## src/rtl/ss_serializer.sv

```systemverilog
// ss_serializer
//   Parallel-to-serial code sender. A WIDTH-bit code word is accepted through
//   a valid/ready handshake and shifted out MSB-first on `out`, each bit held
//   for DIV clocks. Between frames `out` sits at IDLE_BIT.
//
// Parameters
//   WIDTH    code word length in bits (2..16)
//   DIV      clocks each bit is held on `out` (1..255)
//   IDLE_BIT level driven on `out` when no frame is active
//
// Ports
//   clock       rising-edge clock
//   reset       asynchronous active-low reset
//   load_data   code word, sampled only on an accepted handshake
//   load_valid  requester offers load_data
//   load_ready  block can accept a word (state == IDLE)
//   out         serial bit stream (registered)
//   busy        frame being shifted (state == SHIFT)
//   bit_strobe  one-cycle pulse on the first cycle each new bit is on `out`
//   done        one-cycle pulse in the first IDLE cycle after a frame
module ss_serializer #(
  parameter int   WIDTH    = 4,
  parameter int   DIV      = 1,
  parameter logic IDLE_BIT = 1'b1
) (
  input  logic             clock,
  input  logic             reset,
  input  logic [WIDTH-1:0] load_data,
  input  logic             load_valid,
  output logic             load_ready,
  output logic             out,
  output logic             busy,
  output logic             bit_strobe,
  output logic             done
);

  localparam int CW = (WIDTH > 1) ? $clog2(WIDTH) : 1;
  localparam int DW = ($clog2(DIV + 1) > 0) ? $clog2(DIV + 1) : 1;
  localparam logic [CW-1:0] LAST_BIT   = CW'(WIDTH - 1);
  localparam logic [DW-1:0] DIV_RELOAD = DW'(DIV - 1);

  typedef enum logic {
    IDLE,
    SHIFT
  } state_t;

  state_t           state, state_next;
  logic [WIDTH-1:0] sr, sr_next;
  logic [CW-1:0]    bit_cnt, bit_cnt_next;
  logic [DW-1:0]    div_cnt, div_cnt_next;
  logic             out_next;
  logic             bit_strobe_next;
  logic             done_next;

  // State and datapath registers; reset clears everything asynchronously so
  // an aborted frame leaves `out` at the idle level without waiting for a clock.
  always_ff @(posedge clock or negedge reset) begin
    if (!reset) begin
      state      <= IDLE;
      sr         <= '0;
      bit_cnt    <= '0;
      div_cnt    <= '0;
      out        <= IDLE_BIT;
      bit_strobe <= 1'b0;
      done       <= 1'b0;
    end else begin
      state      <= state_next;
      sr         <= sr_next;
      bit_cnt    <= bit_cnt_next;
      div_cnt    <= div_cnt_next;
      out        <= out_next;
      bit_strobe <= bit_strobe_next;
      done       <= done_next;
    end
  end

  always_comb begin
    state_next      = state;
    sr_next         = sr;
    bit_cnt_next    = bit_cnt;
    div_cnt_next    = div_cnt;
    out_next        = out;
    bit_strobe_next = 1'b0;
    done_next       = 1'b0;

    unique case (state)
      IDLE: begin
        out_next = IDLE_BIT;
        if (load_valid) begin
          // The MSB goes straight to `out`; sr keeps the remaining bits
          // left-aligned so sr[WIDTH-1] is always the next bit to send.
          sr_next         = {load_data[WIDTH-2:0], 1'b0};
          out_next        = load_data[WIDTH-1];
          bit_cnt_next    = LAST_BIT;
          div_cnt_next    = DIV_RELOAD;
          bit_strobe_next = 1'b1;
          state_next      = SHIFT;
        end
      end

      SHIFT: begin
        if (div_cnt != '0) begin
          div_cnt_next = div_cnt - 1'b1;
        end else if (bit_cnt != '0) begin
          out_next        = sr[WIDTH-1];
          sr_next         = {sr[WIDTH-2:0], 1'b0};
          bit_cnt_next    = bit_cnt - 1'b1;
          div_cnt_next    = DIV_RELOAD;
          bit_strobe_next = 1'b1;
        end else begin
          // Last bit has been held for its full DIV clocks.
          out_next   = IDLE_BIT;
          done_next  = 1'b1;
          state_next = IDLE;
        end
      end

      default: begin
        state_next = IDLE;
        out_next   = IDLE_BIT;
      end
    endcase
  end

  assign load_ready = (state == IDLE);
  assign busy       = (state == SHIFT);

endmodule

```

## config.mk

```make
export PLATFORM = asap7
export DESIGN_NAME = ss_serializer
export DESIGN_NICKNAME = d
export VERILOG_FILES = /design/src/rtl/ss_serializer.sv
export SDC_FILE = /design/constraint.sdc
export NUM_CORES = 1
export LEC_CHECK = 0
export BUFFER_PORTS_ARGS = -buffer_cell BUFx2_ASAP7_75t_R
export CAP_MARGIN = 40
export CORE_AREA = 2 2 6.1 6.3
export CORNER = BC
export DETAILED_ROUTE_END_ITERATION = 12
export DIE_AREA = 0 0 8.1 8.3
export PLACE_DENSITY_LB_ADDON = 0.1
export SETUP_SLACK_MARGIN = 15.0
export SYNTH_ARGS = -nofsm -noshare
export SYNTH_HDL_FRONTEND = slang
export SYNTH_SLANG_ARGS = --single-unit
```

## constraint.sdc

```tcl
# times in ps, capacitances in fF
create_clock -name clock -period 330 [get_ports clock]
set_input_delay 16.5 -clock clock [delete_from_list [all_inputs] [get_ports clock]]
set_output_delay 16.5 -clock clock [all_outputs]
set_load 2 [all_outputs]
```

## asap7_excerpts/config.mk

```make
# Some lines of asap7/config.mk
# A value set with ?= is a default, which the design's own settings replace.
export DONT_USE_CELLS          = *x1p*_ASAP7* *xp*_ASAP7*
export DONT_USE_CELLS          += SDF* ICG*
export MIN_ROUTING_LAYER       ?= M2
export MIN_CLK_ROUTING_LAYER   ?= M4
export MAX_ROUTING_LAYER       ?= M7
```

## asap7_excerpts/tech.lef

```lef
# Some lines of asap7/lef/asap7_tech_1x_201209.lef
LAYER M1
  TYPE ROUTING ;
  DIRECTION VERTICAL ;
  PITCH 0.036 ;
  WIDTH 0.018 ;
END M1
LAYER M2
  TYPE ROUTING ;
  DIRECTION HORIZONTAL ;
  WIDTH 0.018 ;
  PITCH 0.045 0.036 ;
END M2
LAYER M3
  TYPE ROUTING ;
  DIRECTION VERTICAL ;
  PITCH 0.036 ;
  WIDTH 0.018 ;
END M3
LAYER M4
  TYPE ROUTING ;
  DIRECTION HORIZONTAL ;
  PITCH 0.048 ;
  WIDTH 0.024 ;
END M4
LAYER M5
  TYPE ROUTING ;
  DIRECTION VERTICAL ;
  PITCH 0.048 ;
  WIDTH 0.024 ;
END M5
LAYER M6
  TYPE ROUTING ;
  DIRECTION HORIZONTAL ;
  PITCH 0.064 ;
  WIDTH 0.032 ;
END M6
LAYER M7
  TYPE ROUTING ;
  DIRECTION VERTICAL ;
  PITCH 0.064 ;
  WIDTH 0.032 ;
  TYPE ROUTING ;
  DIRECTION VERTICAL ;
END M7
# Some lines of asap7/lef/asap7sc7p5t_28_R_1x_220121a.lef
SITE asap7sc7p5t
  CLASS CORE ;
  SIZE 0.054 BY 0.270 ;
END asap7sc7p5t
```

## asap7_excerpts/setRC.tcl

```tcl
# Some lines of asap7/setRC.tcl
# Resistance in kohm and capacitance in fF, per um of wire. Final timing uses extracted values instead.
set_layer_rc -layer M2 -resistance 4.62311E-02 -capacitance 1.84542E-01
set_layer_rc -layer M3 -resistance 3.63251E-02 -capacitance 1.53955E-01
set_layer_rc -layer M4 -resistance 2.03083E-02 -capacitance 1.89434E-01
set_layer_rc -layer M5 -resistance 1.93005E-02 -capacitance 1.71593E-01
set_layer_rc -layer M6 -resistance 1.18619E-02 -capacitance 1.76146E-01
set_layer_rc -layer M7 -resistance 1.25311E-02 -capacitance 1.47030E-01
set_wire_rc -signal -resistance 3.23151E-02 -capacitance 1.73323E-01
set_wire_rc -clock -resistance 5.13971E-02 -capacitance 1.44549E-01
```

## asap7_excerpts/cells.lib

```liberty
/* Parts of the Liberty data used for synthesis and timing (excerpt, values as in the source). It
   holds, for a selection of cell families, the type with the most total area after synthesis of the
   first run. Some cells of the worst setup path after synthesis of the first run are included.
   Delay tables are given for some arcs of that path. Of an arc's conditions, only those that set
   its delay on the path are kept. Units and nominal conditions, the same in each file, are given
   once. Other cells, attributes and tables are omitted. */
/* asap7/lib/NLDM/asap7sc7p5t_AO_RVT_FF_nldm_211120.lib.gz */
library (asap7sc7p5t_AO_RVT_FF_nldm_211120) {
  delay_model : table_lookup;
  capacitive_load_unit (1,ff);
  leakage_power_unit : "1pW";
  time_unit : "1ps";
  voltage_unit : "1V";
  nom_temperature : 0;
  nom_voltage : 0.77;
  operating_conditions (PVT_0P77V_0C) {
    process : 1;
    temperature : 0;
    voltage : 0.77;
  }
  lu_table_template (delay_template_7x7_x1) {
    variable_1 : input_net_transition;
    variable_2 : total_output_net_capacitance;
  }
  cell (AO21x1_ASAP7_75t_R) {
    area : 0.08748;
    leakage_power () {
      value : 82.0151;
    }
    pin (Y) {
      direction : output;
      function : "(A1 * A2) + (B)";
      max_capacitance : 46.08;
    }
    pin (A1) {
      direction : input;
      capacitance : 0.620008;
      rise_capacitance : 0.620008;
      fall_capacitance : 0.611597;
    }
    pin (A2) {
      direction : input;
      capacitance : 0.634173;
      rise_capacitance : 0.634173;
      fall_capacitance : 0.634001;
    }
    pin (B) {
      direction : input;
      capacitance : 0.634463;
      rise_capacitance : 0.626818;
      fall_capacitance : 0.634463;
    }
  }
  cell (AO32x1_ASAP7_75t_R) {
    area : 0.11664;
    pin (Y) {
      direction : output;
      function : "(A1 * A2 * A3) + (B1 * B2)";
      max_capacitance : 46.08;
      timing () {
        related_pin : "B1";
        timing_sense : positive_unate;
        timing_type : combinational;
        when : "(A1 * A2 * !A3 * B2)";
        cell_fall (delay_template_7x7_x1) {
          index_1 ("5, 10, 20, 40, 80, 160, 320");
          index_2 ("0.72, 1.44, 2.88, 5.76, 11.52, 23.04, 46.08");
          values ( \
            "20.4311, 22.8672, 26.9813, 34.2047, 47.7823, 74.5091, 127.778", \
            "21.7358, 24.1981, 28.2935, 35.5309, 49.246, 76.0279, 129.189", \
            "24.8288, 27.2882, 31.3918, 38.6224, 52.2171, 78.9427, 132.216", \
            "30.4874, 32.9445, 36.994, 44.3208, 57.8847, 84.6183, 137.905", \
            "38.0881, 40.7153, 44.9791, 52.3462, 66.1005, 92.9398, 146.157", \
            "49.0843, 51.9685, 56.4631, 63.9756, 77.723, 104.491, 158.068", \
            "64.5204, 67.8413, 72.8193, 80.6986, 94.5604, 121.354, 174.719" \
          );
        }
      }
    }
    pin (A1) {
      direction : input;
      capacitance : 0.555933;
      rise_capacitance : 0.551033;
      fall_capacitance : 0.555933;
    }
    pin (A2) {
      direction : input;
      capacitance : 0.469737;
      rise_capacitance : 0.469737;
      fall_capacitance : 0.466388;
    }
    pin (A3) {
      direction : input;
      capacitance : 0.517448;
      rise_capacitance : 0.517448;
      fall_capacitance : 0.513832;
    }
    pin (B1) {
      direction : input;
      capacitance : 0.485909;
      rise_capacitance : 0.485159;
      fall_capacitance : 0.485909;
    }
    pin (B2) {
      direction : input;
      capacitance : 0.443089;
      rise_capacitance : 0.443089;
      fall_capacitance : 0.437955;
    }
  }
}
/* asap7/lib/NLDM/asap7sc7p5t_INVBUF_RVT_FF_nldm_220122.lib.gz */
library (asap7sc7p5t_INVBUF_RVT_FF_nldm_211120) {
  lu_table_template (delay_template_7x7_x1) {
    variable_1 : input_net_transition;
    variable_2 : total_output_net_capacitance;
  }
  cell (BUFx12f_ASAP7_75t_R) {
    area : 0.26244;
    leakage_power () {
      value : 521.86;
    }
    pin (Y) {
      direction : output;
      function : "A";
      max_capacitance : 368.64;
      timing () {
        related_pin : "A";
        timing_sense : positive_unate;
        timing_type : combinational;
        cell_fall (delay_template_7x7_x1) {
          index_1 ("5, 10, 20, 40, 80, 160, 320");
          index_2 ("5.76, 11.52, 23.04, 46.08, 92.16, 184.32, 368.64");
          values ( \
            "12.252, 13.9989, 16.9135, 22.1278, 31.9075, 51.2091, 89.6831", \
            "13.8548, 15.603, 18.5397, 23.7199, 33.5404, 52.8436, 91.3182", \
            "16.8647, 18.6264, 21.5805, 26.7748, 36.5894, 55.8234, 94.3049", \
            "21.2243, 23.0763, 26.1282, 31.413, 41.3017, 60.529, 99.0054", \
            "27.3667, 29.3252, 32.5475, 37.9913, 47.9343, 67.343, 105.668", \
            "35.987, 38.1467, 41.6004, 47.2449, 57.2506, 76.5994, 115.15", \
            "48.4865, 50.9096, 54.6943, 60.816, 71.0482, 90.4158, 128.824" \
          );
        }
      }
    }
    pin (A) {
      direction : input;
      capacitance : 2.60175;
      rise_capacitance : 2.60175;
      fall_capacitance : 2.59691;
    }
  }
  cell (INVx1_ASAP7_75t_R) {
    area : 0.04374;
    leakage_power () {
      value : 32.6162;
    }
    pin (Y) {
      direction : output;
      function : "!A";
      max_capacitance : 46.08;
    }
    pin (A) {
      direction : input;
      capacitance : 0.683716;
      rise_capacitance : 0.683678;
      fall_capacitance : 0.683716;
    }
  }
}
/* asap7/lib/NLDM/asap7sc7p5t_SIMPLE_RVT_FF_nldm_211120.lib.gz */
library (asap7sc7p5t_SIMPLE_RVT_FF_nldm_250407) {
  lu_table_template (delay_template_7x7) {
    variable_1 : input_net_transition;
    variable_2 : total_output_net_capacitance;
  }
  cell (AND2x4_ASAP7_75t_R) {
    area : 0.1458;
    pin (Y) {
      direction : output;
      function : "(A * B)";
      max_capacitance : 184.32;
      timing () {
        related_pin : "A";
        timing_sense : positive_unate;
        timing_type : combinational;
        cell_fall (delay_template_7x7) {
          index_1 ("5, 10, 20, 40, 80, 160, 320");
          index_2 ("2.88, 5.76, 11.52, 23.04, 46.08, 92.16, 184.32");
          values ( \
            "14.2719, 16.503, 20.3198, 27.2873, 40.8339, 67.7244, 121.445", \
            "15.9704, 18.202, 22.021, 29.0008, 42.5508, 69.4393, 123.17", \
            "19.2737, 21.5035, 25.3264, 32.3034, 45.8536, 72.7428, 126.48", \
            "24.3851, 26.717, 30.6194, 37.6596, 51.2071, 78.1241, 131.834", \
            "31.6507, 34.1595, 38.2088, 45.3328, 58.9173, 85.8292, 139.525", \
            "42.1479, 44.9063, 49.266, 56.5501, 70.1588, 97.037, 150.771", \
            "57.9601, 61.1127, 65.9182, 73.6044, 87.3246, 114.126, 167.777" \
          );
        }
      }
    }
    pin (A) {
      direction : input;
      capacitance : 1.12829;
      rise_capacitance : 1.12829;
      fall_capacitance : 1.10568;
    }
    pin (B) {
      direction : input;
      capacitance : 1.0873;
      rise_capacitance : 1.08537;
      fall_capacitance : 1.0873;
    }
  }
  cell (NOR3x1_ASAP7_75t_R) {
    area : 0.16038;
    cell_leakage_power : 48.4867;
    leakage_power () {
      value : 48.4867;
    }
    pin (Y) {
      direction : output;
      function : "(!A * !B * !C)";
      max_capacitance : 46.08;
    }
    pin (A) {
      direction : input;
      capacitance : 1.43523;
      rise_capacitance : 1.43523;
      fall_capacitance : 1.43052;
    }
    pin (B) {
      direction : input;
      capacitance : 1.39649;
      rise_capacitance : 1.34722;
      fall_capacitance : 1.39649;
    }
    pin (C) {
      direction : input;
      capacitance : 1.3572;
      rise_capacitance : 1.30257;
      fall_capacitance : 1.3572;
    }
  }
}
/* asap7/lib/NLDM/asap7sc7p5t_SEQ_RVT_FF_nldm_220123.lib */
library (asap7sc7p5t_SEQ_RVT_FF_nldm_220123) {
  cell (DFFASRHQNx1_ASAP7_75t_R) {
    area : 0.37908;
    leakage_power () {
      value : 190.671;
    }
    pin (QN) {
      direction : output;
      function : "IQN";
      max_capacitance : 46.08;
    }
    pin (CLK) {
      direction : input;
      capacitance : 0.503152;
      rise_capacitance : 0.503152;
      fall_capacitance : 0.502958;
    }
    pin (D) {
      direction : input;
      capacitance : 0.623429;
      rise_capacitance : 0.623429;
      fall_capacitance : 0.620511;
    }
    pin (RESETN) {
      direction : input;
      capacitance : 0.802909;
      rise_capacitance : 0.802909;
      fall_capacitance : 0.800303;
    }
    pin (SETN) {
      direction : input;
      capacitance : 1.16446;
      rise_capacitance : 1.16211;
      fall_capacitance : 1.16446;
    }
    ff (IQN,IQNN) {
      clear : "!SETN";
      clocked_on : "CLK";
      next_state : "!D";
      preset : "!RESETN";
    }
  }
}
```

# Use of the excerpt's cells after synthesis of the first run
# lib_cell n total_area_um2
set synth_cells_by_type {}
lappend synth_cells_by_type {DFFASRHQNx1 8 3.033}
lappend synth_cells_by_type {INVx1 8 0.350}
lappend synth_cells_by_type {NOR3x1 2 0.321}
lappend synth_cells_by_type {AO21x1 3 0.262}
lappend synth_cells_by_type {BUFx12f 1 0.262}
lappend synth_cells_by_type {AO32x1 2 0.233}
lappend synth_cells_by_type {AND2x4 1 0.146}
lappend synth_cells_by_type {{types not in the excerpt (12)} 18 1.691}
lappend synth_cells_by_type {{all cells} 43 6.299}

# Worst setup path after synthesis of the first run, arc by arc
# OpenSTA, ideal clock, no wires.
dict set report synth_path_start {
  path_kind {register to register}
  launch_clock_arrival_ps 0.0
}
# lib_cell arc edges input_transition_ps fanout load_fF cell_delay_ps out_arrival_ps
set synth_path_arcs {}
lappend synth_path_arcs {DFFASRHQNx1 {CLK to QN} {rise to fall} 0.0 2 4.60 51.0 51.0}
lappend synth_path_arcs {BUFx12f {A to Y} {fall to fall} 35.0 10 10.07 21.5 72.5}
lappend synth_path_arcs {AND2x4 {A to Y} {fall to fall} 9.6 2 0.97 14.3 86.8}
lappend synth_path_arcs {AO32x1 {B1 to Y} {fall to fall} 4.8 1 1.36 22.5 109.3}
lappend synth_path_arcs {NOR3x1 {C to Y} {fall to rise} 11.9 1 0.62 9.9 119.2}
dict set report synth_path_end {
  arrival_time_ps 119.2
  required_ps 315.0
  slack_ps 195.8
}

==> results.md, run 1 <==
Die:
- The placement row count is 15.
- The vertical die dimension is 8.30 um.
- The floorplan step defined a die boundary enclosing 67.2 um2.
- The region available for standard cell placement spans 16.2 um2.
- 12 I/O pins were placed.
- The die is 8.10 um wide.
- The initial core utilization is 38.9%.

Yosys:
- After synthesis, the share of flip-flops with an asynchronous set or reset is 100%.
- The cell area that synthesis handed to floorplanning was 6.30 um2.
- Counting every instance in the synthesized netlist gives 43.
- The number of distinct library cell variants in the gate-level netlist after synthesis is 19.
- The primary flip-flop cell chosen by synthesis mapping is DFFASRHQNx1_ASAP7_75t_R.
- The synthesized design contains 8 register bits.
- The number of warnings printed during yosys synthesis is 1.
- The share of the yosys chip area belonging to registers is 48.1%.
- The mean instance size in the synthesized netlist is 0.146 um2.

Timing:
- The number of pins exceeding their max-slew limit in the final report came to 0.
- At the pin with the least slew margin, the transition time is 78.9 ps.
- The final-report hold violation count is 0.
- The post-route clock skew is 1.37 ps.
- In the final timing run, aggregate negative setup slack is 0 ps.
- Setup repair after global routing left no endpoint under its margin.
- The worst max-slew margin expressed relative to the limit is 75.3%.
- The smallest clock period supported by the final layout is computed as 161 ps.
- Setup violations remaining at the end of the flow were counted as 0.
- The post-route worst setup slack is 169 ps.
- Based on the critical path, the design can be clocked at up to 6220 MHz.
- The post-route fraction of the period consumed by the critical path is 48.7%.

Critical path:
- The signal on the critical path passes through INVx3 -> BUFx2.
- The kind of cell adding the most delay to the critical path is flip-flops.
- The critical path starts at bit_strobe.
- The kind of critical path is reg -> out.
- Measured in cells, the most critical reg-to-reg path has a length of 3.
- In this run the critical register-to-register path is captured at sr[3].
- The worst register-to-register path begins at bit_strobe.
- The highest fanout seen on the critical path is 11.
- The cell with the biggest individual delay on the critical path is DFFASRHQNx1_ASAP7_75t_R.
- Data on the critical path is required at its endpoint by 314 ps.
- The buffers plus inverters on the worst setup path is 2.
- The worst setup path is captured at an output pin.
- The data arrival time at the worst-slack endpoint is 144 ps.
- The category of the worst setup path launch point is a register.
- The setup slack of the worst register-to-register path is 179 ps.
- The peak per-stage delay on the critical path is 74 ps.

Power and ir drop:
- Summed over all cells, the static leakage comes to 0.00362 uW.
- The worst supply voltage drop on vdd is 4050 uV.
- Summing internal, switching and leakage power gives 200 uW.
- The power per cell area is 23,900 nW/um2.

Clocking:
- Clock latency on the worst-skew pair, taken at its later pin, is 27 ps.
- The buffer depth of the longest clock path is 2.
- The CTS root buffer is BUFx2_ASAP7_75t_R.
- The number of resized instances in the post-cts repair step is 0.
- Clock-pin slew was measured on the worst setup and hold paths at 12 ps.
- TritonCTS built the clock tree.
- Clock tree synthesis found a total of 8 sinks.
- CTS built an H-tree with a depth of 1.
- Post-CTS timing repair inserted 0 buffers for setup.
- For this design, the CTS-stage hold fixing added 3 buffers.
- Counting the buffers created by CTS gives 3.

Routing:
- The total number of vias is 436.
- The sum of routed wire length over all layers is 120 um.
- The via density per instance is 4.59.
- In the detailed route, the total length drawn on M3 is 47 um.
- The number of detailed-routing iterations run before antenna repair is 2.
- Wire segments on M4 add up to 13 um in the final route.
- After detailed routing, the average wire length per cell comes to 1.26 um.
- The count of nets left with antenna violations once routing finished came out at 0.
- After detailed routing, the number of remaining DRC violations is 0.
- In the final routing, the length of wire on M2 measures 54 um.
- The number of DRC markers in iteration 0 is 8.

Place:
- The number of I/O port buffers is 11.
- Summed over all nets, the half-perimeter wirelength after detailed placement is 95.1 um.
- In this run the cell area measured after placement is 7.95 um2.
- Timing analysis after detailed placement gives a worst setup slack of 181 ps.
- Routability-driven placement finished with a final weighted congestion of 0.482.

Final layout:
- The antenna diode count is 0.
- Cells with a size suffix above 1 make up 36.9% of the layout.
- At the end of the flow the core is filled with cells to 51.8%.
- The net count of the finished layout is 74.
- Compared with the post-synthesis result, the final layout area differs by 33.1%.
- The area of all placed cells without fillers is 8.38 um2.

GRT:
- Summed over all layers, the global routing overflow is 0.
- The pin count of the biggest net entering global routing is 12.
- The overall track demand over capacity in global routing is 2.38%.
- The number of global-route vias before repair is 427.
- The global-route wire length before repair is 197 um.

Worst hold path:
- The kind of path behind the tightest hold check is in -> async.

Job:
- The total of max-cap violations is 0.

Status:
- The run finished with clean final reports.
## worst reg2reg max path, stage delays in order (launching register included)
cell                     delay [ps]
DFFASRHQNx1_ASAP7_75t_R          74
AND2x4_ASAP7_75t_R               29
AO32x1_ASAP7_75t_R               24
NOR3x1_ASAP7_75t_R               10
## where the power goes
group	total [uW]	leakage (uW)	internal (uW)	switching, uW
logic	91.8	0.00256	47.6	44.1
clock network	24.4	0.000130	12.2	12.2
registers	83.8	0.000936	61.5	22.3
## worst max-delay path by stage
stage                            end  cells after the start
after floorplan                sr[2]                      4
after global placement         sr[3]                      3
after detailed placement       sr[3]                      3
after CTS                       busy                      2
after global routing      bit_strobe                      2
final                     bit_strobe                      2
## sequential cells by signal, summed over array words and instances, names as in the netlist
| signal | flops |
|---|---|
| bit_strobe | 1 |
| sr | 3 |
| out | 1 |
| bit_cnt | 2 |
| done | 1 |
## synthesized netlist by cell type, types with 2 or more instances
cell type	count	area share [%]
INVx1_ASAP7_75t_R	8	5.6
AND4x1_ASAP7_75t_R	2	3.2
AND2x2_ASAP7_75t_R	2	2.8
AND3x1_ASAP7_75t_R	2	2.8
OR3x1_ASAP7_75t_R	2	2.8
AO32x1_ASAP7_75t_R	2	3.7
OA21x2_ASAP7_75t_R	2	3.2
DFFASRHQNx1_ASAP7_75t_R	8	48
NOR3x1_ASAP7_75t_R	2	5.1
AO21x1_ASAP7_75t_R	3	4.2
NAND2x1_ASAP7_75t_R	2	2.8
## cell usage in the layout, fill, tap and decap left out, types with 3 or more instances in the layout
master                   instances
INVx1_ASAP7_75t_R                8
AO21x1_ASAP7_75t_R               3
BUFx2_ASAP7_75t_R               17
TIEHIx1_ASAP7_75t_R              8
DFFASRHQNx1_ASAP7_75t_R          8
## kinds of logic (layout without fill, tap and decap cells)
family / Yosys count / in the layout / synth area share [%]
compound gates: 9 / 9 / 15.0
other cells: 1 / 8 / 0.694
simple gates: 14 / 14 / 24.1
flops: 8 / 8 / 48.1
buf+inv: 11 / 26 / 12.0
## layout make-up
cell class / count / area, um2
Tap cell: 30 / 0.875
Clock buffer: 3 / 0.219
Tie cell: 8 / 0.350
Sequential cell: 8 / 3.03
Fill cell: 90 / 7.80
Inverter: 9 / 0.423
Timing Repair Buffer: 14 / 1.02
Multi-Input combinational cell: 23 / 2.46
## metal layers
metal | GRT usage [%] | up-vias | share of wire (%)
M1 | - | 177 | -
M2 | 5.13 | 237 | 45
M3 | 3.76 | 18 | 39
M4 | 1.62 | 4 | 11
M5 | 1.37 | 0 | 4.2
M6 | 0 | 0 | 0
M7 | 0 | - | 0
## stage by stage
stage	cells	hold WS, ps
4_1_cts	95	2.80
5_1_grt	95	2.73
2_1_floorplan	50	-9.29
6_report	95	2.84
3_3_place_gp	89	21.6
3_5_place_dp	89	21.6
(Power assumes the default switching activity.)
==> run 2, diff against run 1 <==
ABC_AREA = 1   (was unset)
clock period = 150 ps   (was 330 ps; I/O delays follow)
==> results.md, run 2 <==
Worst hold path:
- Counting instances, the worst hold path has a depth of 4.
- The tightest min-delay check is of the in -> reg type.

Yosys:
- The mean instance size in the synthesized netlist is 0.147 um2 (about the same).
- The number of warnings printed during yosys synthesis was 1 (unchanged).
- The number of standard cells after synthesis is 42 (-2.3%).
- By instance count, the leading cell after synthesis is DFFASRHQNx1_ASAP7_75t_R.
- The combinational family with the most area after synthesis is simple AND/OR/NAND/NOR gates.
- The adder-cell share of the synthesized area is 0% (unchanged).
- The dominant cell type by area after synthesis is DFFASRHQNx1_ASAP7_75t_R.
- The share of the yosys chip area belonging to registers is 49.3% (+1.1 points).
- The primary flip-flop cell chosen by synthesis mapping is DFFASRHQNx1_ASAP7_75t_R.
- In the post-synthesis netlist, the biggest area contributors are DFFASRHQNx1_ASAP7_75t_R, NOR2x1_ASAP7_75t_R, OAI21x1_ASAP7_75t_R, NAND2x1_ASAP7_75t_R, NOR3x1_ASAP7_75t_R.
- The post-synthesis async set-or-reset flop share was 100% (unchanged).
- The number of distinct library cell variants in the gate-level netlist after synthesis came to 15 (-4).
- The area fraction of the dominant cell type after synthesis is 49.3% (+1.1 points).
- The number of flip-flops and latches in the synthesized netlist is 8 (unchanged).
- By count the netlist is led by DFFASRHQNx1_ASAP7_75t_R, INVx1_ASAP7_75t_R, NOR2x1_ASAP7_75t_R, NAND2x1_ASAP7_75t_R, OAI21x1_ASAP7_75t_R.
- The area share of xor/xnor cells in the synthesized design came to 0% (unchanged).
- The simple-gate share of the synthesized area is 26.1% (+2.0 points).
- The complex-gate fraction of the synthesized area came to 13.7% (-1.3 points).
- The post-synthesis cell area is 6.15 um2 (-2.3%).

Routing:
- The per-cell routed wire length is 1.10 um (-13%).
- The number of routed nets with antenna violations is 0 (unchanged).
- The via density per instance was 4.09 (-11%).
- The number of detailed-routing iterations run before antenna repair came to 2 (unchanged).
- The sum of routed wire length over all layers is 106 um (-12%).
- The total number of vias is 393 (-9.9%).
- The number of DRC markers in iteration 0 is 5 (-3).
- The total DRC errors in the routed layout is 0 (unchanged).

Power and ir drop:
- The power per cell area is 56,400 nW/um2 (+140%).
- The combinational share of power is 52.2% (+6.3 points).
- The switching power came to 210 uW (+170%).
- The leakage power total is 0.00361 uW (-0.42%).
- The fraction of power consumed by the clock network is 11.1% (-1.1 points).
- The switching part of the total came to 43.7% (+4.3 points).
- The overall power consumption is 482 uW (+140%).
- The total internal power was 271 uW (+120%).
- The worst supply voltage drop on vdd came to 11,500 uV (+180%).
- The proportion of power drawn by flip-flops and latches is 36.8% (-5.1 points).

GRT:
- The global-route wire length before repair is 185 um (-6.1%).
- The number of global-route vias before repair came to 412 (-3.5%).
- The overall track demand over capacity in global routing is 2.29% (-0.096 points).
- The pin count of the biggest net entering global routing came to 9 (-3).
- The aggregate global routing overflow is 0 (unchanged).

Timing:
- The slew at the pin closest to its max-slew limit came to 42.4 ps (-36.6 ps).
- The final sum of negative setup slack is 0 ps (unchanged).
- The final-report hold violation count is 0 (unchanged).
- Setup repair after global routing could not meet its margin everywhere.
- The worst max-slew margin expressed relative to the limit is 86.8% (+11 points).
- The number of failing setup endpoints in the final timing report came to 0 (unchanged).
- The post-route fraction of the period consumed by the critical path is 88.6%.
- The final period demand of the worst path is 133 ps.
- The number of pins exceeding their max-slew limit in the final report is 0 (unchanged).
- The highest clock rate is 7520 MHz.
- The post-route worst setup slack is 17.1 ps (-152 ps).
- The post-route clock skew is 1.48 ps (+0.114 ps).

Final layout:
- The flip-flop count of the largest register, all copies and words added is 3 (unchanged).
- The antenna diode count is 0 (unchanged).
- The net count of the finished layout is 75 (+1.4%).
- The most common library cell in the layout ignoring fill and taps is BUFx2_ASAP7_75t_R.
- sr holds more flip-flops than any other register.
- The post-route non-filler standard cell count is 96 (+1.1%).
- The filler cell count was 98 (+8.9%).
- The largest registers in the layout are sr: 3 flops, bit_cnt: 2 flops.
- In the layout the commonest cells are BUFx2_ASAP7_75t_R, DFFASRHQNx1_ASAP7_75t_R, TIEHIx1_ASAP7_75t_R.
- The synthesis-to-finish area growth is 38.9%.
- The share of layout cells above drive strength 1 is 34.8% (-2.1 points).

Place:
- The count of placed standard cells including taps is 89 (unchanged).
- The final weighted congestion in routability-driven placement is 0.495 (+2.6%).
- The number of I/O port buffers is 11 (unchanged).
- The final HPWL from detailed placement is 89 um (-6.4%).
- The worst setup slack before clock tree synthesis was 19.3 ps (-162 ps).

Clocking:
- The latest clock arrival within the worst-skew pair is 28 ps (about the same).
- The clock-pin slew on the worst setup and hold paths is 11 ps (about the same).
- The buffer depth of the longest clock path came to 2 (unchanged).
- The cell sitting at the root of the clock tree is a BUFx2_ASAP7_75t_R.
- The post-CTS setup-driven buffer insertion count came to 0 (unchanged).
- The maximum level of the CTS H-tree was 1 (unchanged).
- The number of buffers inserted during clock tree synthesis is 3 (unchanged).
- TritonCTS built the clock tree.
- The number of sinks on the clock net is 8 (unchanged).

Critical path:
- The peak per-stage delay on the critical path is 56 ps (-18 ps).
- The type of destination of the critical path is a register.
- The category of the worst setup path launch point is a register.
- The total number of cells along the worst setup path is 4 (+2).
- The length in cells of the worst reg-to-reg path was 4 (+1).
- The largest individual stage delay along the critical path comes from the cell DFFASRHQNx1_ASAP7_75t_R.
- The critical path is of the reg -> reg type.
- The critical path required time is 164 ps (-150 ps).
- The data arrival time at the worst-slack endpoint is 146 ps (+2 ps).
- The buffers plus inverters on the worst setup path is 0 (-2).
- The highest fanout seen on the critical path was 5 (-6).
- The kind of cell adding the most delay to the critical path is simple AND/OR/NAND/NOR gates.
- Walking the worst path, the cells encountered are AND2x6 -> NOR2x2 -> NOR2x1 -> NOR2x1.
- The most prevalent standard cell on the critical path is NOR2x1_ASAP7_75t_R.

Status:
- The run finished with clean final reports.

Job:
- The total of max-cap violations was 0 (unchanged).

Die:
- The initial core utilization is 38.0% (-0.90 points).
- The area of the core came to 16.2 um2 (unchanged).
- The area enclosed by the die boundary was 67.2 um2 (unchanged).
- The number of placed I/O pins came to 12 (unchanged).
- The placement row count is 15 (unchanged).
- The vertical die dimension is 8.30 um (unchanged).
- The overall die width is 8.10 um (unchanged).
-- run 2: what timing repair did --
item / CTS / global route
endpoints found under the hold margin: 9 / 0
gates resized for setup: 0 / 2
endpoints found under the setup margin: 0 / 3
hold buffers: 4 / 0
-- run 2: worst reg2reg max path: stages (launching register included) --
cell and delay [ps]:
DFFASRHQNx1_ASAP7_75t_R 56, AND2x6_ASAP7_75t_R 30, NOR2x2_ASAP7_75t_R 14, NOR2x1_ASAP7_75t_R 11
NOR2x1_ASAP7_75t_R 8
-- run 2: logic make-up after synthesis --
group | after synthesis
buf+inv | 10
simple gates | 15
flops | 8
other cells | 1
compound gates | 8
-- run 2: power groups by stage --
stage	Sequential [uW]	Clock (uW)	Combinational [uW]
after CTS	178	54.6	251
final	177	53.3	251
after global placement	179	0	248
after detailed placement	180	0	247
after global routing	180	57.6	266
after floorplan	172	0	217
-- run 2: worst paths after layout --
check                           slack, ps    startpoint  endpoint
max in group asynchronous             117         reset       out
worst max-delay path                   17    bit_strobe     sr[2]
worst min-delay path                  0.9  load_data[3]       out
worst min register to register         41         sr[1]     sr[1]
min in group asynchronous              11         reset     sr[3]
worst max register to register         17    bit_strobe     sr[2]
-- run 2: cell type report --
cell class / instances / area (um2) / share of cell area, %
tie cells: 8 / 0.350 / 4.10
flip-flops and latches: 8 / 3.03 / 35.5
inverters: 8 / 0.408 / 4.78
multi-input cells: 23 / 2.45 / 28.7
clock buffers: 3 / 0.219 / 2.56
repair buffers: 16 / 1.21 / 14.2
well taps: 30 / 0.875 / 10.2
-- run 2: routing by layer --
layer | GRT usage [%] | vias up | routed length, um
M1 | - | 165 | -
M2 | 3.96 | 203 | 40
M3 | 3.85 | 17 | 44
M4 | 1.98 | 8 | 13
M5 | 1.68 | 0 | 7
M6 | 0 | 0 | 0
M7 | 0 | - | 0
-- run 2: metrics by stage --
stage | hold slack, ps | utilization [%] | area [um2]
finish | 0.950 | 52.8 | 8.54
global route | 0.454 | 52.8 | 8.54
CTS | 0.712 | 52.6 | 8.51
detailed placement | 12.5 | 49.5 | 8.00
global placement | 12.6 | 49.5 | 8.00
floorplan | -18.3 | - | 6.46
==> run 3, diff against run 2 <==
HOLD_SLACK_MARGIN = 2.0   (was unset)
==> results.md, run 3 (same netlist as run 2, synthesis figures left out) <==
Status:
- The run finished with clean final reports.

Routing:
- The total DRC errors in the routed layout is 0 (unchanged).
- The per-cell routed wire length is 1.10 um (about the same).
- The routed length on M3 is 45 um (+2.3%).
- The number of routed nets with antenna violations is 0 (unchanged).
- The number of detailed-routing iterations run before antenna repair came to 2 (unchanged).
- The sum of routed wire length over all layers was 107 um (+0.94%).
- The M4 wirelength from detailed routing was 13 um (unchanged).
- The number of DRC markers in iteration 0 is 5 (unchanged).
- The total number of vias came to 396 (+0.76%).
- The via density per instance is 4.08 (-0.28%).
- The M2 routed wirelength after detailed routing came to 41 um (+2.5%).

Timing:
- The number of pins exceeding their max-slew limit in the final report is 0 (unchanged).
- The final sum of negative setup slack is 0 ps (unchanged).
- The final period demand of the worst path is 133 ps (unchanged).
- The slew at the pin closest to its max-slew limit is 42.4 ps (unchanged).
- The post-route fraction of the period consumed by the critical path came to 88.6% (unchanged).
- The highest clock rate is 7520 MHz (unchanged).
- The number of failing setup endpoints in the final timing report was 0 (unchanged).
- Setup repair after global routing could not meet its margin everywhere.
- The worst max-slew margin expressed relative to the limit is 86.8% (unchanged).
- The post-route clock skew is 1.48 ps (unchanged).
- The post-route worst setup slack is 17.1 ps (unchanged).
- The final-report hold violation count is 0 (unchanged).

Critical path:
- The startpoint identified for the worst register-to-register timing path is bit_strobe.
- The length in cells of the worst reg-to-reg path is 4 (unchanged).
- The critical path launch point is bit_strobe.
- The data arrival time at the worst-slack endpoint came to 146 ps (about the same).
- The worst reg2reg path endpoint is sr[2].
- The category of the worst setup path launch point is a register.
- The highest fanout seen on the critical path came to 5 (unchanged).
- The type of destination of the critical path is a register.
- The critical path required time is 164 ps (about the same).
- The setup slack of the worst register-to-register path is 17 ps (about the same).
- The most critical setup path has its endpoint at sr[2].
- The critical path is of the reg -> reg type.

Worst hold path:
- The worst hold path begins at load_valid.
- The kind of path behind the tightest hold check is in -> reg.

Final layout:
- The top cell types in the final layout, fill and taps aside, are BUFx2_ASAP7_75t_R, DFFASRHQNx1_ASAP7_75t_R, TIEHIx1_ASAP7_75t_R.
- From synthesis to final layout, the design area changed by 40.0%.
- Leaving out fill and tap cells, the most frequent cell in the layout is BUFx2_ASAP7_75t_R.
- The area occupied by multi-input gates came to 2.45 um2 (unchanged).
- The register bank with the most flops is sr.
- The antenna diode count is 0 (unchanged).
- The flip-flop count of the largest register, all copies and words added is 3 (unchanged).
- The filler cell count is 98 (unchanged).
- The area taken by flip-flops and latches is 3.03 um2 (unchanged).
- In the final layout, the registers with the most flip-flops are sr: 3 flops, bit_cnt: 2 flops.
- The share of layout cells above drive strength 1 came to 35.8% (+0.97 points).
- The net count of the finished layout is 76 (+1.3%).

Job:
- The total of max-cap violations came to 0 (unchanged).

Die:
- The placement row count came to 15 (unchanged).
- The number of placed I/O pins is 12 (unchanged).
- The area enclosed by the die boundary is 67.2 um2 (unchanged).
- The initial core utilization is 38.0% (unchanged).
- The overall die width is 8.10 um (unchanged).
- The area of the core is 16.2 um2 (unchanged).
- The vertical die dimension is 8.30 um (unchanged).

GRT:
- The number of global-route vias before repair is 418 (+1.5%).
- The global-route wire length before repair came to 186 um (+0.54%).
- The overall track demand over capacity in global routing is 2.31% (+0.021 points).
- The aggregate global routing overflow is 0 (unchanged).
- The pin count of the biggest net entering global routing is 9 (unchanged).

Place:
- The number of I/O port buffers is 11 (unchanged).
- The final HPWL from detailed placement came to 89 um (unchanged).
- The worst setup slack before clock tree synthesis was 19.3 ps (unchanged).
- The final weighted congestion in routability-driven placement was 0.495 (unchanged).

Clocking:
- The number of buffers inserted during clock tree synthesis is 3 (unchanged).
- The maximum level of the CTS H-tree is 1 (unchanged).
- The buffer depth of the longest clock path came to 2 (unchanged).
- The number of sinks on the clock net was 8 (unchanged).
- The CTS root buffer is BUFx2_ASAP7_75t_R.
- The post-CTS setup-driven buffer insertion count is 0 (unchanged).
- The latest clock arrival within the worst-skew pair came to 28 ps (about the same).
- The CTS tree is done.
- The clock-pin slew on the worst setup and hold paths is 11 ps (about the same).

Power and ir drop:
- The power per cell area came to 56,000 nW/um2 (-0.72%).
- The worst supply voltage drop on vdd is 11,500 uV (about the same).
- The leakage power total came to 0.00365 uW (+1.2%).
## run 3: cell count changes in the layout (fill, tap and decap cells not counted)
cell / delta
BUFx2_ASAP7_75t_R: +1
## run 3: worst min path at each step
| stage | cells after the start | slack, ps | endpoint |
|---|---|---|---|
| final | 4 | 4 | bit_cnt[0] |
| after floorplan | 0 | -18 | out |
| after CTS | 4 | 3 | bit_cnt[0] |
| after detailed placement | 1 | 13 | done |
| after global routing | 4 | 2 | bit_cnt[0] |
| after global placement | 1 | 13 | done |
## run 3: per-layer routing
layer  track usage [%]  vias to the layer above  share of wire (%)
M1                   -                      167                  -
M2                3.96                      204                 38
M3                3.95                       17                 42
M4                1.98                        8                 12
M5                1.68                        0                6.5
M6                   0                        0                  0
M7                   0                        -                  0
## run 3: what timing repair did
action | CTS | global route
hold endpoints to repair | 10 | 0
resized for setup | 0 | 2
endpoints found under the setup margin | 0 | 3
hold buffers | 5 | 0
## run 3: power by group
group | switching (uW) | internal (uW) | leakage [uW]
Combinational | 147 | 105 | 0.00258
Sequential | 37.0 | 140 | 0.000937
Clock | 26.6 | 26.8 | 0.000130
## run 3: stage by stage
| step | power (uW) | instances | hold WS (ps) | cell area [um2] | util (%) |
|---|---|---|---|---|---|
| after global routing | 504 | 97 | 2.50 | 8.62 | 53.2 |
| final | 482 | 97 | 3.69 | 8.62 | 53.2 |
| after detailed placement | 427 | 89 | 12.5 | 8.00 | 49.5 |
| after floorplan | 389 | 49 | -18.3 | 6.46 | - |
| after global placement | 428 | 89 | 12.6 | 8.00 | 49.5 |
| after CTS | 484 | 97 | 3.11 | 8.59 | 53.1 |
## run 3: worst max-delay path, stage by stage, from the launching register on
cell	delay, ps
DFFASRHQNx1_ASAP7_75t_R	56
AND2x6_ASAP7_75t_R	29
NOR2x2_ASAP7_75t_R	13
NOR2x1_ASAP7_75t_R	11
NOR2x1_ASAP7_75t_R	8
## run 3: layout make-up
| cell class | instances | share of cell area [%] |
|---|---|---|
| well taps | 30 | 10.2 |
| inverters | 8 | 4.74 |
| tie cells | 8 | 4.06 |
| multi-input cells | 23 | 28.4 |
| flip-flops and latches | 8 | 35.2 |
| clock buffers | 3 | 2.54 |
| repair buffers | 17 | 14.9 |
